Note: the PDK is modified. The flow below ran on ASAP7 with modified .lib files, in which the cells' delays, pin capacitances and power were randomly rescaled. The results are therefore not those of the original ASAP7. The other PDK files (.lef, .gds, wire RC) are unchanged.

$ cat src/rtl/steer_delay_line.sv
// -----------------------------------------------------------------------------
// steer_delay_line
//
// Ping-steered delay line. An accepted ping injects a single '1' into a
// DEPTH-stage shift register that advances once per prescaler tick. Each of
// the CHANS output channels fires a one-cycle pulse when the '1' passes its
// programmable tap. Taps are loaded via a serial shadow register, validated
// at commit time, parked in a pending register and copied to the active taps
// only while the block is idle.
//
// Ports:
//   ISYSCLK  in  1      system clock
//   RSTALLD  in  1      synchronous active-high reset
//   REGDATA  in  1      serial configuration data bit
//   REGCLKS  in  1      shift REGDATA into the shadow register this cycle
//   REGLTCH  in  1      commit the shadow frame (wins over REGCLKS)
//   DIVSETV  in  DIVW   tick period minus one
//   PINGREQ  in  1      ping launch request (honoured only when idle)
//   PINGACK  out 1      one-cycle request accept
//   BUSYOUT  out 1      ping in flight
//   CHANOUT  out CHANS  one-cycle per-channel fire pulses
//   CFGERRS  out 1      sticky bad-commit flag
// -----------------------------------------------------------------------------
module steer_delay_line #(
  parameter int DEPTH = 32,
  parameter int CHANS = 4,
  parameter int TAPW  = 5,
  parameter int DIVW  = 8
) (
  input  logic             ISYSCLK,
  input  logic             RSTALLD,
  input  logic             REGDATA,
  input  logic             REGCLKS,
  input  logic             REGLTCH,
  input  logic [DIVW-1:0]  DIVSETV,
  input  logic             PINGREQ,
  output logic             PINGACK,
  output logic             BUSYOUT,
  output logic [CHANS-1:0] CHANOUT,
  output logic             CFGERRS
);

  localparam int NBITS = CHANS * TAPW;
  // Counter saturates one past a full frame so over-long frames stay invalid.
  localparam int CNTW  = $clog2(NBITS + 2);

  localparam logic [1:0] ST_IDLE   = 2'd0;
  localparam logic [1:0] ST_LAUNCH = 2'd1;
  localparam logic [1:0] ST_FLIGHT = 2'd2;

  // Reset tap image: channel c taps stage (c mod DEPTH).
  function automatic logic [NBITS-1:0] default_taps();
    logic [NBITS-1:0] v;
    v = '0;
    for (int c = 0; c < CHANS; c++) begin
      v[c*TAPW +: TAPW] = TAPW'(c % DEPTH);
    end
    return v;
  endfunction

  // A frame is usable only if every tap field addresses an existing stage.
  function automatic logic fields_ok(input logic [NBITS-1:0] v);
    logic ok;
    ok = 1'b1;
    for (int c = 0; c < CHANS; c++) begin
      if (32'(v[c*TAPW +: TAPW]) >= 32'(DEPTH)) begin
        ok = 1'b0;
      end else begin
        ok = ok;
      end
    end
    return ok;
  endfunction

  logic [1:0]       state_q,    state_d;
  logic [DIVW-1:0]  presc_q,    presc_d;
  logic [TAPW-1:0]  flt_q,      flt_d;
  logic [DEPTH-1:0] sr_q,       sr_d;
  logic [NBITS-1:0] shadow_q,   shadow_d;
  logic [CNTW-1:0]  bitcnt_q,   bitcnt_d;
  logic [NBITS-1:0] pend_q,     pend_d;
  logic             pend_vld_q, pend_vld_d;
  logic [NBITS-1:0] taps_q,     taps_d;
  logic             ack_q,      ack_d;
  logic             busy_q,     busy_d;
  logic [CHANS-1:0] chan_q,     chan_d;
  logic             err_q,      err_d;

  logic             tick;
  logic [DEPTH-1:0] sr_shift;

  // Prescaler tick and the shifted delay-line image used on a tick.
  always_comb begin
    tick     = (state_q != ST_IDLE) && (presc_q == DIVSETV);
    sr_shift = {sr_q[DEPTH-2:0], (state_q == ST_LAUNCH)};
  end

  // Ping FSM, prescaler, flight counter, delay line and channel pulses.
  always_comb begin
    state_d = state_q;
    presc_d = presc_q;
    flt_d   = flt_q;
    sr_d    = sr_q;
    ack_d   = 1'b0;
    chan_d  = '0;

    case (state_q)
      ST_IDLE: begin
        presc_d = '0;
        flt_d   = '0;
        if (PINGREQ) begin
          state_d = ST_LAUNCH;
          ack_d   = 1'b1;
        end else begin
          state_d = ST_IDLE;
        end
      end
      ST_LAUNCH: begin
        if (tick) begin
          state_d = ST_FLIGHT;
          sr_d    = sr_shift;
        end else begin
          state_d = ST_LAUNCH;
        end
      end
      ST_FLIGHT: begin
        if (tick) begin
          // LAUNCH already spent one tick, so DEPTH-1 more finish the flight.
          if (flt_q == TAPW'(DEPTH - 2)) begin
            state_d = ST_IDLE;
            flt_d   = '0;
            sr_d    = '0;
          end else begin
            flt_d = flt_q + TAPW'(1);
            sr_d  = sr_shift;
          end
        end else begin
          state_d = ST_FLIGHT;
        end
      end
      default: begin
        state_d = ST_IDLE;
        presc_d = '0;
        flt_d   = '0;
        sr_d    = '0;
      end
    endcase

    if (state_q != ST_IDLE) begin
      // An out-of-reach DIVSETV lets the count roll over naturally.
      if (tick) begin
        presc_d = '0;
      end else begin
        presc_d = presc_q + DIVW'(1);
      end
    end else begin
      presc_d = '0;
    end

    // Pulses see the post-shift line even on the final tick that clears sr.
    for (int c = 0; c < CHANS; c++) begin
      chan_d[c] = tick & sr_shift[taps_q[c*TAPW +: TAPW]];
    end

    busy_d = (state_d != ST_IDLE);
  end

  // Serial shadow loader, commit validation and pending-to-active tap copy.
  always_comb begin
    shadow_d   = shadow_q;
    bitcnt_d   = bitcnt_q;
    pend_d     = pend_q;
    pend_vld_d = pend_vld_q;
    err_d      = err_q;
    taps_d     = taps_q;

    // Copy only on an idle edge that does not launch, so a ping never sees
    // its taps change after acceptance.
    if ((state_q == ST_IDLE) && !PINGREQ && pend_vld_q) begin
      taps_d     = pend_q;
      pend_vld_d = 1'b0;
    end else begin
      taps_d = taps_q;
    end

    if (REGLTCH) begin
      bitcnt_d = '0;
      if ((bitcnt_q == CNTW'(NBITS)) && fields_ok(shadow_q)) begin
        pend_d     = shadow_q;
        pend_vld_d = 1'b1;
        err_d      = 1'b0;
      end else begin
        err_d = 1'b1;
      end
    end else if (REGCLKS) begin
      shadow_d = {shadow_q[NBITS-2:0], REGDATA};
      if (bitcnt_q != CNTW'(NBITS + 1)) begin
        bitcnt_d = bitcnt_q + CNTW'(1);
      end else begin
        bitcnt_d = bitcnt_q;
      end
    end else begin
      shadow_d = shadow_q;
    end
  end

  // State registers with synchronous reset.
  always_ff @(posedge ISYSCLK) begin
    if (RSTALLD) begin
      state_q    <= ST_IDLE;
      presc_q    <= '0;
      flt_q      <= '0;
      sr_q       <= '0;
      shadow_q   <= '0;
      bitcnt_q   <= '0;
      pend_q     <= '0;
      pend_vld_q <= 1'b0;
      taps_q     <= default_taps();
      ack_q      <= 1'b0;
      busy_q     <= 1'b0;
      chan_q     <= '0;
      err_q      <= 1'b0;
    end else begin
      state_q    <= state_d;
      presc_q    <= presc_d;
      flt_q      <= flt_d;
      sr_q       <= sr_d;
      shadow_q   <= shadow_d;
      bitcnt_q   <= bitcnt_d;
      pend_q     <= pend_d;
      pend_vld_q <= pend_vld_d;
      taps_q     <= taps_d;
      ack_q      <= ack_d;
      busy_q     <= busy_d;
      chan_q     <= chan_d;
      err_q      <= err_d;
    end
  end

  assign PINGACK = ack_q;
  assign BUSYOUT = busy_q;
  assign CHANOUT = chan_q;
  assign CFGERRS = err_q;

endmodule

$ cat config.mk
export PLATFORM = asap7
export DESIGN_NAME = steer_delay_line
export DESIGN_NICKNAME = d
export VERILOG_FILES = /design/src/rtl/steer_delay_line.sv
export SDC_FILE = /design/constraint.sdc
export NUM_CORES = 1
export LEC_CHECK = 0
export BUFFER_PORTS_ARGS = -buffer_cell BUFx2_ASAP7_75t_R
export CORE_MARGIN = 1
export CORE_UTILIZATION = 34
export CORNER = TC
export CTS_CLUSTER_SIZE = 14
export DETAILED_ROUTE_END_ITERATION = 7
export PLACE_DENSITY = 0.61
export SYNTH_ARGS = -nofsm -noshare
export SYNTH_HDL_FRONTEND = slang
export SYNTH_SLANG_ARGS = --single-unit
export TC_NLDM_LIB_FILES = /design/modified/asap7sc7p5t_AO_RVT_TT_nldm_211120.lib /design/modified/asap7sc7p5t_INVBUF_RVT_TT_nldm_220122.lib /design/modified/asap7sc7p5t_OA_RVT_TT_nldm_211120.lib /design/modified/asap7sc7p5t_SIMPLE_RVT_TT_nldm_211120.lib /design/modified/asap7sc7p5t_SEQ_RVT_TT_nldm_220123.lib
$ cat constraint.sdc
# times in ps, capacitances in fF
create_clock -name ISYSCLK -period 230 [get_ports ISYSCLK]
set_input_delay 23 -clock ISYSCLK [delete_from_list [all_inputs] [get_ports ISYSCLK]]
set_output_delay 23 -clock ISYSCLK [all_outputs]
set_load 0.5 [all_outputs]
$ cat asap7_excerpts/config.mk
# Some lines of asap7/config.mk
# The design's config.mk overrides what is set with ?=.
export DONT_USE_CELLS          = *x1p*_ASAP7* *xp*_ASAP7*
export DONT_USE_CELLS          += SDF* ICG*
export MIN_ROUTING_LAYER       ?= M2
export MIN_CLK_ROUTING_LAYER   ?= M4
export MAX_ROUTING_LAYER       ?= M7
$ cat asap7_excerpts/tech.lef
# Some lines of asap7/lef/asap7_tech_1x_201209.lef
LAYER M1
  TYPE ROUTING ;
  DIRECTION VERTICAL ;
  PITCH 0.036 ;
  WIDTH 0.018 ;
END M1
LAYER M2
  TYPE ROUTING ;
  DIRECTION HORIZONTAL ;
  WIDTH 0.018 ;
  PITCH 0.045 0.036 ;
END M2
LAYER M3
  TYPE ROUTING ;
  DIRECTION VERTICAL ;
  PITCH 0.036 ;
  WIDTH 0.018 ;
END M3
LAYER M4
  TYPE ROUTING ;
  DIRECTION HORIZONTAL ;
  PITCH 0.048 ;
  WIDTH 0.024 ;
END M4
LAYER M5
  TYPE ROUTING ;
  DIRECTION VERTICAL ;
  PITCH 0.048 ;
  WIDTH 0.024 ;
END M5
LAYER M6
  TYPE ROUTING ;
  DIRECTION HORIZONTAL ;
  PITCH 0.064 ;
  WIDTH 0.032 ;
END M6
LAYER M7
  TYPE ROUTING ;
  DIRECTION VERTICAL ;
  PITCH 0.064 ;
  WIDTH 0.032 ;
  TYPE ROUTING ;
  DIRECTION VERTICAL ;
END M7
# Some lines of asap7/lef/asap7sc7p5t_28_R_1x_220121a.lef
SITE asap7sc7p5t
  CLASS CORE ;
  SIZE 0.054 BY 0.270 ;
END asap7sc7p5t
$ cat asap7_excerpts/setRC.tcl
# Some lines of asap7/setRC.tcl
# kohm/um and fF/um, for estimates until the routed wires are extracted.
set_layer_rc -layer M2 -resistance 4.62311E-02 -capacitance 1.84542E-01
set_layer_rc -layer M3 -resistance 3.63251E-02 -capacitance 1.53955E-01
set_layer_rc -layer M4 -resistance 2.03083E-02 -capacitance 1.89434E-01
set_layer_rc -layer M5 -resistance 1.93005E-02 -capacitance 1.71593E-01
set_layer_rc -layer M6 -resistance 1.18619E-02 -capacitance 1.76146E-01
set_layer_rc -layer M7 -resistance 1.25311E-02 -capacitance 1.47030E-01
set_wire_rc -signal -resistance 3.23151E-02 -capacitance 1.73323E-01
set_wire_rc -clock -resistance 5.13971E-02 -capacitance 1.44549E-01
$ cat asap7_excerpts/modified/cells.lib
/* modified .lib (not the original values) */
/* An excerpt, not the whole library; the values are the modified ones that the flow read. It holds,
   for a selection of cell families, the type with the most total area after synthesis of the first
   run. It also covers part of the worst setup path after synthesis of the first run. Some of that
   path's arcs have their delay table, with only the index points near the path's slews and loads.
   Where several tables fit an arc's edges, the slowest sets its delay; tables that set no delay on
   this path are left out. Further tables are examples, with their first few index points only.
   Units and nominal conditions, the same in each file, are given once. Everything else is left out.
   */
/* /design/modified/asap7sc7p5t_AO_RVT_TT_nldm_211120.lib (modified) */
library (asap7sc7p5t_AO_RVT_TT_nldm_211120) {
  delay_model : table_lookup;
  capacitive_load_unit (1,ff);
  leakage_power_unit : "1pW";
  time_unit : "1ps";
  voltage_unit : "1V";
  input_threshold_pct_fall : 50;
  input_threshold_pct_rise : 50;
  nom_voltage : 0.7;
  output_threshold_pct_fall : 50;
  output_threshold_pct_rise : 50;
  slew_lower_threshold_pct_fall : 10;
  slew_lower_threshold_pct_rise : 10;
  slew_upper_threshold_pct_fall : 90;
  slew_upper_threshold_pct_rise : 90;
  lu_table_template (delay_template_7x7_x1) {
    variable_1 : input_net_transition;
    variable_2 : total_output_net_capacitance;
  }
  cell (AO21x1_ASAP7_75t_R) {
    area : 0.08748;
    leakage_power () {
      value : 116.48;
    }
    pin (Y) {
      direction : output;
      function : "(A1 * A2) + (B)";
    }
    pin (A1) {
      direction : input;
      capacitance : 0.733953;
      rise_capacitance : 0.733953;
      fall_capacitance : 0.722672;
    }
    pin (A2) {
      direction : input;
      capacitance : 0.752426;
      rise_capacitance : 0.752426;
      fall_capacitance : 0.751885;
    }
    pin (B) {
      direction : input;
      capacitance : 0.753373;
      rise_capacitance : 0.745153;
      fall_capacitance : 0.753373;
    }
  }
  cell (AOI22x1_ASAP7_75t_R) {
    area : 0.1458;
    pin (Y) {
      direction : output;
      function : "(!A1 * !B1) + (!A1 * !B2) + (!A2 * !B1) + (!A2 * !B2)";
      timing () {
        related_pin : "B1";
        timing_sense : negative_unate;
        timing_type : combinational;
        when : "(!A1 * !A2 * B2)";
        cell_fall (delay_template_7x7_x1) {
          index_1 ("10, 20, 40");
          index_2 ("5.76, 11.52");
          values ( \
            "21.7065, 35.9702", \
            "23.7676, 38.103", \
            "28.0331, 42.3054" \
          );
        }
      }
    }
    pin (A1) {
      direction : input;
      capacitance : 1.41405;
      rise_capacitance : 1.41405;
      fall_capacitance : 1.39087;
    }
    pin (A2) {
      direction : input;
      capacitance : 1.59122;
      rise_capacitance : 1.59114;
      fall_capacitance : 1.59122;
    }
    pin (B1) {
      direction : input;
      capacitance : 1.29024;
      rise_capacitance : 1.29024;
      fall_capacitance : 1.289;
    }
    pin (B2) {
      direction : input;
      capacitance : 1.48018;
      rise_capacitance : 1.46169;
      fall_capacitance : 1.48018;
    }
  }
}
/* /design/modified/asap7sc7p5t_INVBUF_RVT_TT_nldm_220122.lib (modified) */
library (asap7sc7p5t_INVBUF_RVT_TT_nldm_211120) {
  lu_table_template (delay_template_7x7_x1) {
    variable_1 : input_net_transition;
    variable_2 : total_output_net_capacitance;
  }
  cell (BUFx2_ASAP7_75t_R) {
    area : 0.0729;
    leakage_power () {
      value : 200.546;
    }
    pin (Y) {
      direction : output;
      function : "A";
    }
    pin (A) {
      direction : input;
      capacitance : 0.673192;
      rise_capacitance : 0.673192;
      fall_capacitance : 0.67313;
    }
  }
  cell (BUFx3_ASAP7_75t_R) {
    area : 0.08748;
    pin (Y) {
      direction : output;
      function : "A";
      timing () {
        related_pin : "A";
        timing_sense : positive_unate;
        timing_type : combinational;
        cell_fall (delay_template_7x7_x1) {
          index_1 ("20, 40, 80, 160");
          index_2 ("2.88, 5.76, 11.52");
          values ( \
            "17.4502, 20.1404, 24.8228", \
            "22.0015, 24.7809, 29.603", \
            "28.3015, 31.243, 36.2301", \
            "36.9893, 40.1748, 45.3545" \
          );
        }
      }
    }
    pin (A) {
      direction : input;
      capacitance : 0.793283;
      rise_capacitance : 0.793283;
      fall_capacitance : 0.793253;
    }
  }
  cell (INVx1_ASAP7_75t_R) {
    area : 0.04374;
    leakage_power () {
      value : 58.8326;
    }
    pin (Y) {
      direction : output;
      function : "!A";
      timing () {
        related_pin : "A";
        timing_sense : negative_unate;
        timing_type : combinational;
        cell_rise (delay_template_7x7_x1) {
          index_1 ("5, 10");
          index_2 ("0.72, 1.44");
          values ( \
            "4.21336, 6.00316", \
            "5.30661, 7.0857" \
          );
        }
      }
    }
    pin (A) {
      direction : input;
      capacitance : 0.787309;
      rise_capacitance : 0.787309;
      fall_capacitance : 0.786952;
    }
  }
}
/* /design/modified/asap7sc7p5t_OA_RVT_TT_nldm_211120.lib (modified) */
library (asap7sc7p5t_OA_RVT_TT_nldm_211120) {
  lu_table_template (delay_template_7x7_x1) {
    variable_1 : input_net_transition;
    variable_2 : total_output_net_capacitance;
  }
  power_lut_template (power_template_7x7_x1) {
    variable_1 : input_transition_time;
    variable_2 : total_output_net_capacitance;
  }
  cell (OA211x2_ASAP7_75t_R) {
    area : 0.11664;
    leakage_power () {
      value : 201.226;
    }
    pin (Y) {
      direction : output;
      function : "(A1 * B * C) + (A2 * B * C)";
      internal_power () {
        related_pin : "C";
        when : "(!A1 * A2 * B)";
        rise_power (power_template_7x7_x1) {
          index_1 ("5, 10, 20");
          index_2 ("1.44, 2.88, 5.76");
          values ( \
            "0.182451, 0.188444, 0.196101", \
            "0.18054, 0.186668, 0.194851", \
            "0.179179, 0.184837, 0.192528" \
          );
        }
      }
    }
    pin (A1) {
      direction : input;
      capacitance : 0.419759;
      rise_capacitance : 0.415486;
      fall_capacitance : 0.419759;
    }
    pin (A2) {
      direction : input;
      capacitance : 0.444541;
      rise_capacitance : 0.44432;
      fall_capacitance : 0.444541;
    }
    pin (B) {
      direction : input;
      capacitance : 0.338678;
      rise_capacitance : 0.338678;
      fall_capacitance : 0.333292;
    }
    pin (C) {
      direction : input;
      capacitance : 0.34783;
      rise_capacitance : 0.34783;
      fall_capacitance : 0.340436;
    }
  }
  cell (OA21x2_ASAP7_75t_R) {
    area : 0.10206;
    pin (Y) {
      direction : output;
      function : "(A1 * B) + (A2 * B)";
      timing () {
        related_pin : "B";
        timing_sense : positive_unate;
        timing_type : combinational;
        when : "(A1 * !A2)";
        cell_fall (delay_template_7x7_x1) {
          index_1 ("5, 10");
          index_2 ("1.44, 2.88");
          values ( \
            "11.8362, 13.9276", \
            "13.0971, 15.1865" \
          );
        }
      }
    }
    pin (A1) {
      direction : input;
      capacitance : 0.477028;
      rise_capacitance : 0.470545;
      fall_capacitance : 0.477028;
    }
    pin (A2) {
      direction : input;
      capacitance : 0.503006;
      rise_capacitance : 0.502175;
      fall_capacitance : 0.503006;
    }
    pin (B) {
      direction : input;
      capacitance : 0.492482;
      rise_capacitance : 0.492482;
      fall_capacitance : 0.485995;
    }
  }
}
/* /design/modified/asap7sc7p5t_SIMPLE_RVT_TT_nldm_211120.lib (modified) */
library (asap7sc7p5t_SIMPLE_RVT_TT_nldm_211120) {
  lu_table_template (delay_template_7x7_x1) {
    variable_1 : input_net_transition;
    variable_2 : total_output_net_capacitance;
  }
  power_lut_template (power_template_7x7_x1) {
    variable_1 : input_transition_time;
    variable_2 : total_output_net_capacitance;
  }
  cell (AND3x1_ASAP7_75t_R) {
    area : 0.08748;
    leakage_power () {
      value : 103.783;
    }
    pin (Y) {
      direction : output;
      function : "(A * B * C)";
    }
    pin (A) {
      direction : input;
      capacitance : 0.766682;
      rise_capacitance : 0.765833;
      fall_capacitance : 0.766682;
    }
    pin (B) {
      direction : input;
      capacitance : 0.71892;
      rise_capacitance : 0.71892;
      fall_capacitance : 0.703431;
    }
    pin (C) {
      direction : input;
      capacitance : 0.717977;
      rise_capacitance : 0.717977;
      fall_capacitance : 0.70106;
    }
  }
  cell (AND4x2_ASAP7_75t_R) {
    area : 0.11664;
    pin (Y) {
      direction : output;
      function : "(A * B * C * D)";
      timing () {
        related_pin : "D";
        timing_sense : positive_unate;
        timing_type : combinational;
        cell_rise (delay_template_7x7_x1) {
          index_1 ("5, 10, 20");
          index_2 ("2.88, 5.76");
          values ( \
            "30.8393, 36.6641", \
            "31.5601, 37.3864", \
            "32.7684, 38.5975" \
          );
        }
      }
    }
    pin (A) {
      direction : input;
      capacitance : 0.772333;
      rise_capacitance : 0.771074;
      fall_capacitance : 0.772333;
    }
    pin (B) {
      direction : input;
      capacitance : 0.716502;
      rise_capacitance : 0.716502;
      fall_capacitance : 0.702289;
    }
    pin (C) {
      direction : input;
      capacitance : 0.713288;
      rise_capacitance : 0.713288;
      fall_capacitance : 0.697364;
    }
    pin (D) {
      direction : input;
      capacitance : 0.735561;
      rise_capacitance : 0.735561;
      fall_capacitance : 0.719066;
    }
  }
  cell (NAND2x1_ASAP7_75t_R) {
    area : 0.08748;
    leakage_power () {
      value : 90.3231;
    }
    pin (Y) {
      direction : output;
      function : "(!A) + (!B)";
      timing () {
        related_pin : "A";
        timing_sense : negative_unate;
        timing_type : combinational;
        cell_rise (delay_template_7x7_x1) {
          index_1 ("5, 10");
          index_2 ("0.72, 1.44, 2.88");
          values ( \
            "8.82053, 11.3401, 16.2544", \
            "10.2786, 12.8809, 17.7788" \
          );
        }
      }
      internal_power () {
        related_pin : "B";
        rise_power (power_template_7x7_x1) {
          index_1 ("5, 10, 20");
          index_2 ("0.72, 1.44");
          values ( \
            "0.20359, 0.211688", \
            "0.19558, 0.201926", \
            "0.187657, 0.192485" \
          );
        }
      }
    }
    pin (A) {
      direction : input;
      capacitance : 1.19812;
      rise_capacitance : 1.19812;
      fall_capacitance : 1.1543;
    }
    pin (B) {
      direction : input;
      capacitance : 1.1983;
      rise_capacitance : 1.1965;
      fall_capacitance : 1.1983;
    }
  }
  cell (NOR2x1_ASAP7_75t_R) {
    area : 0.08748;
    leakage_power () {
      value : 114.067;
    }
    pin (Y) {
      direction : output;
      function : "(!A * !B)";
    }
    pin (A) {
      direction : input;
      capacitance : 0.981333;
      rise_capacitance : 0.944468;
      fall_capacitance : 0.981333;
    }
    pin (B) {
      direction : input;
      capacitance : 0.996836;
      rise_capacitance : 0.996836;
      fall_capacitance : 0.994416;
    }
  }
  cell (NOR2x2_ASAP7_75t_R) {
    area : 0.1458;
    pin (Y) {
      direction : output;
      function : "(!A * !B)";
      timing () {
        related_pin : "B";
        timing_sense : negative_unate;
        timing_type : combinational;
        cell_rise (delay_template_7x7_x1) {
          index_1 ("5, 10, 20");
          index_2 ("1.44, 2.88");
          values ( \
            "5.17445, 6.97543", \
            "6.1324, 7.98151", \
            "7.70548, 9.9262" \
          );
        }
      }
    }
    pin (A) {
      direction : input;
      capacitance : 1.89217;
      rise_capacitance : 1.82539;
      fall_capacitance : 1.89217;
    }
    pin (B) {
      direction : input;
      capacitance : 2.00981;
      rise_capacitance : 2.00981;
      fall_capacitance : 2.00265;
    }
  }
  cell (OR3x1_ASAP7_75t_R) {
    area : 0.08748;
    leakage_power () {
      value : 81.9928;
    }
    pin (Y) {
      direction : output;
      function : "(A) + (B) + (C)";
      timing () {
        related_pin : "C";
        timing_sense : positive_unate;
        timing_type : combinational;
        cell_fall (delay_template_7x7_x1) {
          index_1 ("10, 20");
          index_2 ("0.72, 1.44");
          values ( \
            "22.6777, 25.4832", \
            "24.3068, 27.1084" \
          );
        }
      }
    }
    pin (A) {
      direction : input;
      capacitance : 0.63883;
      rise_capacitance : 0.63883;
      fall_capacitance : 0.636565;
    }
    pin (B) {
      direction : input;
      capacitance : 0.597307;
      rise_capacitance : 0.585082;
      fall_capacitance : 0.597307;
    }
    pin (C) {
      direction : input;
      capacitance : 0.597616;
      rise_capacitance : 0.584251;
      fall_capacitance : 0.597616;
    }
  }
  cell (XOR2x1_ASAP7_75t_R) {
    area : 0.17496;
    leakage_power () {
      value : 334.182;
    }
    pin (Y) {
      direction : output;
      function : "(A * !B) + (!A * B)";
      timing () {
        related_pin : "A";
        timing_sense : positive_unate;
        timing_type : combinational;
        when : "!B";
        cell_rise (delay_template_7x7_x1) {
          index_1 ("40, 80");
          index_2 ("0.72, 1.44");
          values ( \
            "25.4466, 28.3508", \
            "31.4922, 34.3759" \
          );
        }
      }
    }
    pin (A) {
      direction : input;
      capacitance : 1.48862;
      rise_capacitance : 1.48862;
      fall_capacitance : 1.47272;
    }
    pin (B) {
      direction : input;
      capacitance : 1.49213;
      rise_capacitance : 1.49213;
      fall_capacitance : 1.45118;
    }
  }
}
/* /design/modified/asap7sc7p5t_SEQ_RVT_TT_nldm_220123.lib (modified) */
library (asap7sc7p5t_SEQ_RVT_TT_nldm_220123) {
  lu_table_template (delay_template_7x7) {
    variable_1 : input_net_transition;
    variable_2 : total_output_net_capacitance;
  }
  power_lut_template (passive_power_template_7x1) {
    variable_1 : input_transition_time;
  }
  cell (DFFHQNx1_ASAP7_75t_R) {
    area : 0.2916;
    leakage_power () {
      value : 174.6;
    }
    pin (QN) {
      direction : output;
      function : "IQN";
      timing () {
        related_pin : "CLK";
        timing_sense : non_unate;
        timing_type : rising_edge;
        cell_rise (delay_template_7x7) {
          index_1 ("5, 10");
          index_2 ("5.76, 11.52");
          values ( \
            "51.1017, 67.646", \
            "52.3135, 68.8579" \
          );
        }
      }
    }
    pin (CLK) {
      direction : input;
      capacitance : 0.43201;
      rise_capacitance : 0.431765;
      fall_capacitance : 0.43201;
      internal_power () {
        when : "(!D * !QN)";
        fall_power (passive_power_template_7x1) {
          index_1 ("5, 10, 20");
          values ( \
            "0.539407, 0.536181, 0.530636" \
          );
        }
      }
    }
    pin (D) {
      direction : input;
      capacitance : 0.508528;
      rise_capacitance : 0.508528;
      fall_capacitance : 0.505692;
    }
    ff (IQN,IQNN) {
      clocked_on : "CLK";
      next_state : "!D";
    }
  }
}
Results with the modified .lib:
======== Yosys cells after proc, flatten, opt, wreduce, memory -nomap -nowiden ========
Cells that the tools add are included.
Widths: inputs -> output; s select.
word-level totals
  flip-flop bits (word level) ............. 119
  bits in latches ......................... 0
  bits in writable memories ............... 0
  bits in read-only memories .............. 0
  input port bits ......................... 14
  output and inout port bits .............. 7
  logic and storage cells ................. 76
  memories kept ........................... 0
cells by class
  $add $sub $neg .......................... 3
  $mul .................................... 0
  divide/modulo/power cells ............... 0
  magnitude comparators ................... 4
  equal/unequal tests ..................... 8
  shift-type cells ........................ 0
  muxes and demuxes ....................... 25
  bitwise operators ....................... 8
  reduce and logical (&&, ||, !) cells .... 15
operators with widths
  kind                 count
  $mux 31              3
  $pmux 31 s3          1
  $lt 5x6->1 const B   4
  $bmux 1 s5           4
  $add 5x1->5 const B  2
  $eq 5x5->1 const B   2
  $mux 1               10
  $mux 5               2
  $pmux 5 s2           1
  $add 8x1->8 const B  1
  $eq 8x8->1           1
  $reduce_and 2->1     4
  $mux 2               3
  $pmux 2 s3           1
  $ne 5x5->1 const B   1
  $and 1x1->1          4
  $ne 2x2->1 const B   2
  $not 1->1            4
  $reduce_bool 2->1    2
  $reduce_or 2->1      2
  $logic_and 1x1->1    3
  $reduce_and 3->1     1
  $reduce_or 3->1      1
  $eq 2x1->1 const B   1
  other kinds (3)      3

======== Depth between registers and ports, before layout ========
Gate-level depths: netlist of the first run.
  depth in word-level cells ............... 6
  mapped depth ............................ 9
  mapped depth without buffers ............ 6

======== Worst setup path before layout of the first run ========
Ideal clock, no wire load.
  kind .................................... reg-to-reg
  start point ............................. reg presc_q[0]
  end point ............................... reg sr_q[17]
  setup time .............................. 11.2 ps
  arrival time ............................ 209.9 ps
  required time ........................... 218.8 ps
  path slack .............................. 8.9 ps
  stages on the path, launching flop included .. 8
  path buffers ............................ 1
  period minus slack after synthesis ...... 221.1 ps
  path through ............................ DFFHQNx1 > XOR2x1 > AND4x2 > AOI22x1 > BUFx3 > OR3x1 > OA21x2 > NOR2x2
between the ends
  cells in the longest elaborated chain, start to end .. 4
  elaborated cells on any way between the ends .. 5
  classes of those cells .................. 3 x eq/ne; 2 x reduce/logical
RTL lines
  element                       line  source
  start: declaration            76    logic [DIVW-1:0] presc_q, presc_d;
  start signal: assignment      225   presc_q <= presc_d;
  $eq 8x8->1 *                  94    tick = (state_q != ST_IDLE) && (presc_q == DIVSETV);
  $logic_and 1x1->1 *           94
  $ne 2x2->1 (no line)          --
  $reduce_and 3->1 (no line) *  --
  end signal: assignment        227   sr_q <= sr_d;
  end: declaration              78    logic [DEPTH-1:0] sr_q, sr_d;
Mark *: on every way between the ends. The rest lies on a longest branch, timed or not.
A chain may end at the register's enable or synchronous reset.

======== Worst setup path in the final report of the first run ========
  start point ............................. reg presc_q[2]
  end point ............................... reg sr_q[24]
The elaborated chain is that of the path after synthesis.

======== Use of the excerpt's cells after synthesis of the first run ========
instances and area
  cell                           count  area of all instances (µm²)
  DFFHQNx1                       119    34.700
  OA211x2                        122    14.230
  NAND2x1                        132    11.547
  BUFx2                          98     7.144
  OR3x1                          51     4.461
  AO21x1                         43     3.762
  INVx1                          79     3.455
  OA21x2                         30     3.062
  NOR2x1                         22     1.925
  NOR2x2                         12     1.750
  AND3x1                         17     1.487
  XOR2x1                         6      1.050
  BUFx3                          11     0.962
  AOI22x1                        1      0.146
  AND4x2                         1      0.117
  types not in the excerpt (14)  71     8.048
  total                          815    97.846

======== Cell delays on the worst setup path before layout of the first run ========
Ideal clock, no wire load.
start of the path
  kind .................................... reg-to-reg
  clock arrival at the launching flip-flop .. 0.0 ps
arc by arc
  cell      timing arc  edge in and out  slew at the input (ps)  load capacitance (fF)  arc delay (ps)  arrival at the output (ps)
  DFFHQNx1  CLK to QN   rise to rise     0.0                     6.15                   51.0            51.0
  XOR2x1    A to Y      rise to rise     44.8                    0.74                   26.2            77.2
  AND4x2    D to Y      rise to rise     18.4                    4.96                   36.8            114.0
  AOI22x1   B1 to Y     rise to fall     24.7                    7.41                   28.9            142.9
  BUFx3     A to Y      fall to fall     47.7                    5.98                   26.2            169.1
  OR3x1     C to Y      fall to fall     13.7                    0.49                   22.4            191.5
  OA21x2    B to Y      fall to fall     8.6                     2.00                   13.6            205.0
  NOR2x2    B to Y      fall to rise     9.6                     0.51                   4.9             209.9
at the end point
  arrival time ............................ 209.9 ps
  required time ........................... 218.8 ps
  path slack .............................. 8.9 ps

Results with the modified .lib:
==> results of run 1 <==
## report_power, final
| part | total, µW | internal [µW] | leakage [µW] | switching, µW |
|---|---|---|---|---|
| logic | 72.7 | 32.7 | 0.0863 | 39.8 |
| registers | 601 | 593 | 0.0199 | 7.94 |
| clock network | 715 | 437 | 0.0100 | 278 |
| total | 1390 | 1060 | 0.116 | 325 |
## synthesized netlist by cell type, drive strengths merged, types with 2 or more instances
master / n
OAI21: 6
OR4: 6
AND3: 17
OA211: 122
BUF: 113
AO21: 43
INV: 79
AOI21: 16
OA21: 30
AND2: 12
NAND2: 133
XNOR2: 2
OR3: 51
AND5: 3
DFFHQN: 119
OR2: 10
OR5: 3
AND4: 5
NOR2: 34
XOR2: 10
## cell type report
type                    count  area [µm²]
well taps                 124        3.62
flip-flops and latches    119        34.7
repair buffers             60        5.44
inverters                  79        3.46
clock inverters             9       0.700
clock buffers              23        4.24
multi-input cells         504        51.0
fillers                  1399         180
## metrics by stage
| step | std cells | hold slack, ps | instance area (µm²) | power [µW] | setup slack, ps |
|---|---|---|---|---|---|
| after global placement | 874 | 41.5 | 97.4 | 683 | 10.6 |
| final | 918 | 1.45 | 103 | 1390 | 4.56 |
| after global routing | 918 | 1.89 | 103 | 1420 | 1.23 |
| after detailed placement | 874 | 41.6 | 97.4 | 683 | 7.81 |
| after CTS | 917 | 0.603 | 103 | 1400 | 5.39 |
| after floorplan | 815 | 24.6 | 97.8 | 678 | 8.92 |
## routing by layer
metal,GRT usage [%],wire length (µm),share of wire (%)
M2,15.3,820,46
M3,11.5,847,47
M4,1.74,102,5.7
M5,1.40,22,1.2
M6,0,0,0
M7,0,0,0
## cells by family (layout without fill, tap and decap cells)
group,Yosys count,after routing,share of synthesized area (%)
AOI/OAI and AO/OA,218,218,24.3
and+or+nand+nor,274,274,25.8
DFF,119,119,35.5
buffers and inverters,192,171,12.4
xor gates and xnor gates,12,12,2.06
## state kept, by name, indices dropped and copies added (netlist names)
| register | cells |
|---|---|
| flt_q | 5 |
| CHANOUT | 4 |
| BUSYOUT | 1 |
| bitcnt_q | 5 |
| CFGERRS | 1 |
| PINGACK | 1 |
| presc_q | 8 |
| pend_vld_q | 1 |
| taps_q | 20 |
| state_q | 2 |
| pend_q | 20 |
| shadow_q | 20 |
| sr_q | 31 |
## how the worst min path moves through the flow
stage               startpoint  slack (ps)          end  cells past startpoint
CTS                    RSTALLD         0.6  bitcnt_q[2]                      4
global route           RSTALLD           2  bitcnt_q[2]                      4
finish                 RSTALLD           1  bitcnt_q[3]                      4
detailed placement    flt_q[3]          42     flt_q[3]                      1
floorplan              PINGREQ          25      PINGACK                      1
global placement       PINGREQ          42      PINGACK                      2
## critical path, cell delays in order, from the launching register on
cell,delay [ps]
DFFHQNx1_ASAP7_75t_R,45
XOR2x1_ASAP7_75t_R,31
AND5x2_ASAP7_75t_R,40
AOI22x1_ASAP7_75t_R,18
BUFx6f_ASAP7_75t_R,19
OR3x1_ASAP7_75t_R,27
OA21x2_ASAP7_75t_R,14
NOR2x2_ASAP7_75t_R,5
## repair_timing
item / 4_1_cts / 5_1_grt
setup buffers: 0 / 1
hold endpoints to repair: 14 / 0
endpoints found under the setup margin: 0 / 8
hold buffers: 11 / 0
gates resized for setup: 0 / 1
==> out/results.txt, run 1 <==
Setup repair after global routing left no endpoint under its margin. The H-tree generated during clock tree synthesis spans 4 levels. Power spread over the standard cell area amounts to 13,500 nW/µm². Once the floorplan was initialized, standard cells occupied 34.6% of the core. The number of sinks handled by clock tree synthesis is 119, and the shortest clock period the worst path allows after layout is 225 ps. Across the routed clock network, the largest skew measured is 5.73 ps. The number of diodes was 0; the total via count in the routed design was 6,474.

Ranked by total cell area, the synthesized netlist is headed by DFFHQNx1_ASAP7_75t_R (35%), OA211x2_ASAP7_75t_R (15%), NAND2x1_ASAP7_75t_R (12%), BUFx2_ASAP7_75t_R (7.3%), OR3x1_ASAP7_75t_R (4.6%). After routing, the total negative slack on setup checks comes to 0 ps. For the number of global-route vias before repair, the log shows 5,858. The critical path startpoint was presc_q[2].

The share of final-layout standard cells stronger than drive strength 1 was 36.3%; the slew at the pin closest to its max-slew limit was 115 ps. The area fraction of the dominant cell type after synthesis was 35.5%; the half-perimeter wire length after placement was 1250 µm. In the global route stage, overall resource usage came out at 6.13%. The number of cells on the worst reg-to-reg path is 7. The largest fanout on the critical path was 24; the post-synth net total was 829. The tools report the pin count of the biggest net entering global routing as 60. The top cell types in the final layout, fill and taps aside, are NAND2x1_ASAP7_75t_R (132), OA211x2_ASAP7_75t_R (122), DFFHQNx1_ASAP7_75t_R (118). Clock-pin slew was measured on the worst setup and hold paths at 11 ps. Summing the sequential cell areas from Yosys gives 35.5% of the chip area. The clock passes through at most 2 buffers. Dividing the detail-routed wire length by the instance count gives 1.95 µm. After the first detailed-routing iteration, the DRC count stood at 139. The critical path in this run is classified as reg2reg. The first global-routing pass estimated 2900 µm of wire. In this run the clock root is driven by a BUFx4_ASAP7_75t_R. The proportion of synthesized flip-flops having asynchronous set or reset is 0%, and the final core utilization is 36.5%. The cell type with the highest aggregate area in the netlist is DFFHQNx1_ASAP7_75t_R.

IR analysis of the VDD net gives a maximum drop of 5710 µV. The floorplan step set the die height to 19.0 µm. The final number of hold-violating endpoints came out at 0.

The flow ran to the end, and the final reports show no timing, DRC or antenna violations. The data arrival at the endpoint of the critical path is 277 ps, and the final routed wirelength across all metal layers is 1790 µm. The number of synthesized register bits works out to 119. The tools report the area of the placeable core as 283 µm².

TritonCTS built the clock tree. The leakage dissipation was 0.116 µW; the total iterations of the first detailed-routing run was 3. Synthesis produced a netlist whose cell count is 815. The count of nets after finishing was 795; the data required time of the worst path was 282 ps. The worst register-to-register path begins at presc_q[2]. After synthesis, the netlist uses 29 different library cells. Static timing analysis puts the maximum clock frequency at 4440 MHz. The tools report the number of max-slew violations in the final report as 0. Termination of the worst setup path: sr_q[24].

The number of top-level pins is 21, and the total congestion overflow is 0. The width of the die is 19.0 µm. The tool flagged a number of max-cap violations equal to 0. The commonest non-fill, non-tap cell in the layout is NAND2x1_ASAP7_75t_R. Averaged over all synthesized cells, the footprint is 0.120 µm². Setup violations remaining at the end of the flow were counted as 0. The max-slew headroom at the worst pin is 64.0%.

For the total number of yosys warnings, the log shows 1. The critical path endpoint category is a flip-flop. The worst setup path is launched from a flip-flop. The tools report the source-to-sink clock delay at the later pin of the worst-skew pair as 65 ps.

In the routed layout, each cell is associated on average with a via count of 7.05. The floorplan step defined a die boundary enclosing 360 µm². During placement, the flow inserted port buffers numbering 20. Class of the worst hold path: in2reg.

After detailed routing, the number of remaining DRC violations is 0. The post-synthesis instance area was 97.8 µm²; the share of the clock period used by the worst path after layout was 98.0%. The detail route stage leaves a number of antenna-violating nets equal to 0.

At the end of routability-driven placement, the weighted congestion stood at 0.589. The number of CTS-inserted buffers was 17; the register-to-register setup slack was 5 ps. The number of rows created at floorplan is 62. The relative area change from synthesis to final layout is 5.47%. For this run, the leading register cell type out of synthesis is DFFHQNx1_ASAP7_75t_R. The worst register-to-register path ends at sr_q[24].
Power figures use the tool's default switching activity.
==> run 2, diff against run 1 <==
- clock period: 230 -> 249 ps (I/O delays scaled with it)
Results with the modified .lib:
==> out/results.txt, run 2 (synthesis results as in run 1) <==
The flow ran to the end, and the final reports show no timing, DRC or antenna violations. Top register by number of flip-flops: sr_q (unchanged). The register-to-register setup slack was 15 ps (was 5 ps); the overall power of the completed layout was 1290 µW (was 1390 µW).

The launching point of the worst reg2reg path was presc_q[3] (was presc_q[2]). The library cell contributing the largest single delay on the critical path is DFFHQNx1_ASAP7_75t_R (unchanged). The tools report the data required time of the worst path as 300 ps (was 282 ps). Class of the worst hold path: in2reg (unchanged). The final number of hold-violating endpoints was 0 (unchanged); the cell area after layout was 102 µm² (was 103 µm²). The tools report the number of global-route vias before repair as 5,899 (was 5,858). The tools report the total negative setup slack as 0 ps (unchanged). The count of endpoints failing setup in the final report was 0 (unchanged); the flip-flop count of the largest register after layout was 31 (unchanged). The endpoint of the worst register-to-register path was sr_q[26] (was sr_q[24]). The count of buffers inserted at the top-level ports is 20 (unchanged), and the total via count in the routed design is 6,449 (was 6,474).

Max-slew headroom at the worst pin: 65.9% (was 64.0%). The critical path startpoint was presc_q[3] (was presc_q[2]). The run gives 34.6% (unchanged) as the starting density of the core.

The height of the die came out at 19.0 µm (unchanged). The tools report the post-detailed-route DRC marker count as 0 (unchanged). Busiest layer in global routing: M2 (unchanged).

For the cell area reported after detailed placement, the log shows 96.2 µm² (was 97.4 µm²). The share of the clock period used by the worst path after layout is 94.1% (was 98.0%), and the cell total after placement is 865 (was 874). The half-perimeter wire length after placement is 1250 µm (about the same), and the number of buffers and inverters on the critical path is 1 (unchanged). For the CTS H-tree depth, the log shows 4 (unchanged).

TritonCTS built the clock tree. The global-route total usage across every layer is 6.11% (was 6.13%), and the count of nets after finishing is 781 (was 795). The per-cell via count in the routed design was 7.14 (was 7.05). Wire length of the first global-routing pass: 2870 µm (was 2900 µm). The family with the most delay on the worst path was simple AND/OR/NAND/NOR gates (unchanged). The total congestion overflow was 0 (unchanged); the largest vdd supply drop was 5350 µV (was 5710 µV). The area of the placeable core is 283 µm² (unchanged).

The number of diodes was 0 (unchanged). The tools report the startpoint class of the critical path as a flip-flop (unchanged). The data arrival at the endpoint of the critical path is 285 ps (was 277 ps). The clock root buffer is BUFx4_ASAP7_75t_R (unchanged). Critical path class: reg2reg (unchanged). The detailed-route wire length per cell is 1.97 µm (was 1.95 µm), and the area of the die is 360 µm² (unchanged). The tools report the number of CTS-inserted buffers as 17 (unchanged).

The global placer's final weighted congestion is 0.599 (was 0.589), and the shortest clock period the worst path allows after layout is 234 ps (was 225 ps). The slew at the pin closest to its max-slew limit is 109 ps (was 115 ps), and the width of the die is 19.0 µm (unchanged). The highest clock rate came out at 4270 MHz (was 4440 MHz). Termination of the worst setup path: sr_q[26] (was sr_q[24]). The largest fanout on the critical path is 36 (was 24), and the fraction of M3 tracks used by global routing is 11.8% (was 11.5%).

The share of final-layout standard cells stronger than drive strength 1 was 34.9% (was 36.3%); the count of antenna-violating nets left after detailed routing was 0 (unchanged). The total iterations of the first detailed-routing run is 4 (was 3), and the cell count of the worst reg-to-reg path is 7 (unchanged). The commonest non-fill, non-tap cell in the layout is NAND2x1_ASAP7_75t_R (unchanged).

The critical path endpoint category is a flip-flop (unchanged). The run gives 21 (unchanged) as the number of top-level pins. The critical path depth is 7 (unchanged).

The number of rows created at floorplan came out at 62 (unchanged). Relative area change from synthesis to final layout: 3.95% (was 5.47%). Number of sinks handled by clock tree synthesis: 119 (unchanged). M2 track demand over resource: 14.8% (was 15.3%). Cells along the critical path: XOR2x1 > AND5x2 > AOI22x1 > BUFx6f > OR3x1 > OA21x2 > NOR2x2 (unchanged). Largest buffer count on any clock path: 2 (unchanged).

The peak per-stage delay on the critical path works out to 47 ps (was 45 ps). Setup repair after global routing left no endpoint under its margin. The iteration-0 DRC count of the detailed router came out at 238 (was 139).

Commonest non-fill, non-tap cells in the layout: NAND2x1_ASAP7_75t_R (132), OA211x2_ASAP7_75t_R (122), DFFHQNx1_ASAP7_75t_R (119) (was NAND2x1_ASAP7_75t_R (132), OA211x2_ASAP7_75t_R (122), DFFHQNx1_ASAP7_75t_R (118)). The leakage dissipation is 0.111 µW (was 0.116 µW). The source-to-sink clock delay at the later pin of the worst-skew pair came out at 64 ps (was 65 ps).

The run gives 4.62 ps (was 5.73 ps) as the setup skew after layout. The logs give 0 (unchanged) for the number of max-slew violations in the final report and 903 (was 918) for the non-filler instance count after layout. The run gives 42 (was 60) as the pin count of the biggest net entering global routing. The tools report the count of max-cap constraint violations as 0 (unchanged). The final core utilization is 35.9% (was 36.5%), and the global-route M4 utilization is 1.95% (was 1.74%). The power per cell area is 12,700 nW/µm² (was 13,500 nW/µm²), and the final routed wirelength across all metal layers is 1780 µm (was 1790 µm).

The clock transition at the registers of the reported paths was 11 ps (about the same).
==> run 2: cell count changes in the layout (fill, tap and decap cells not counted) <==
cell	delta
INVx3_ASAP7_75t_R	-1
BUFx2_ASAP7_75t_R	-3
BUFx6f_ASAP7_75t_R	-6
BUFx10_ASAP7_75t_R	+1
INVx4_ASAP7_75t_R	-3
DFFHQNx1_ASAP7_75t_R	+1
INVx5_ASAP7_75t_R	+1
BUFx3_ASAP7_75t_R	-4
DFFHQNx2_ASAP7_75t_R	-1
==> run 2: cell type report <==
| type | count | area [µm²] |
|---|---|---|
| tap | 124 | 3.62 |
| clock buffer | 25 | 4.52 |
| inverter | 79 | 3.46 |
| clock inverter | 6 | 0.467 |
| timing repair buffer | 46 | 3.92 |
| sequential | 119 | 34.7 |
| fill | 1358 | 181 |
| multi-input combinational | 504 | 51.0 |
==> run 2: tightest hold or removal path, cell delays in order <==
cell and delay [ps]:
BUFx2_ASAP7_75t_R 13, BUFx6f_ASAP7_75t_R 23, NOR2x1_ASAP7_75t_R 12
==> run 2: worst min path at each step <==
stage	start	endpoint	slack, ps	cells past startpoint
after floorplan	PINGREQ	PINGACK	26	1
after global placement	flt_q[3]	flt_q[3]	41	1
after detailed placement	flt_q[3]	flt_q[3]	42	1
after CTS	PINGREQ	PINGACK	2	4
after global routing	REGCLKS	bitcnt_q[1]	1	4
final	RSTALLD	sr_q[6]	3	3
==> run 2: metrics by stage <==
step           hold WS [ps]  worst slack [ps]
2_1_floorplan          26.5              27.9
3_3_place_gp           41.3              27.1
3_5_place_dp           42.5              24.8
4_1_cts                2.03              24.3
5_1_grt                1.11              12.2
6_report               2.96              14.8
==> run 2: where the power goes <==
group / total (µW) / switching (µW) / internal [µW]
sequential: 555 / 7.69 / 548
combinational: 64.4 / 35.7 / 28.7
clock: 669 / 246 / 423
==> run 2: repair_timing <==
action,in CTS,in global routing
hold buffers,7,0
endpoints found under the hold margin,9,0
setup buffers,0,0
resized for setup,0,0
==> run 2: layer usage <==
layer,share of wire (%),wire [µm]
M7,0,0
M5,1.1,20
M2,44,787
M6,0,0
M4,6.9,122
M3,48,848
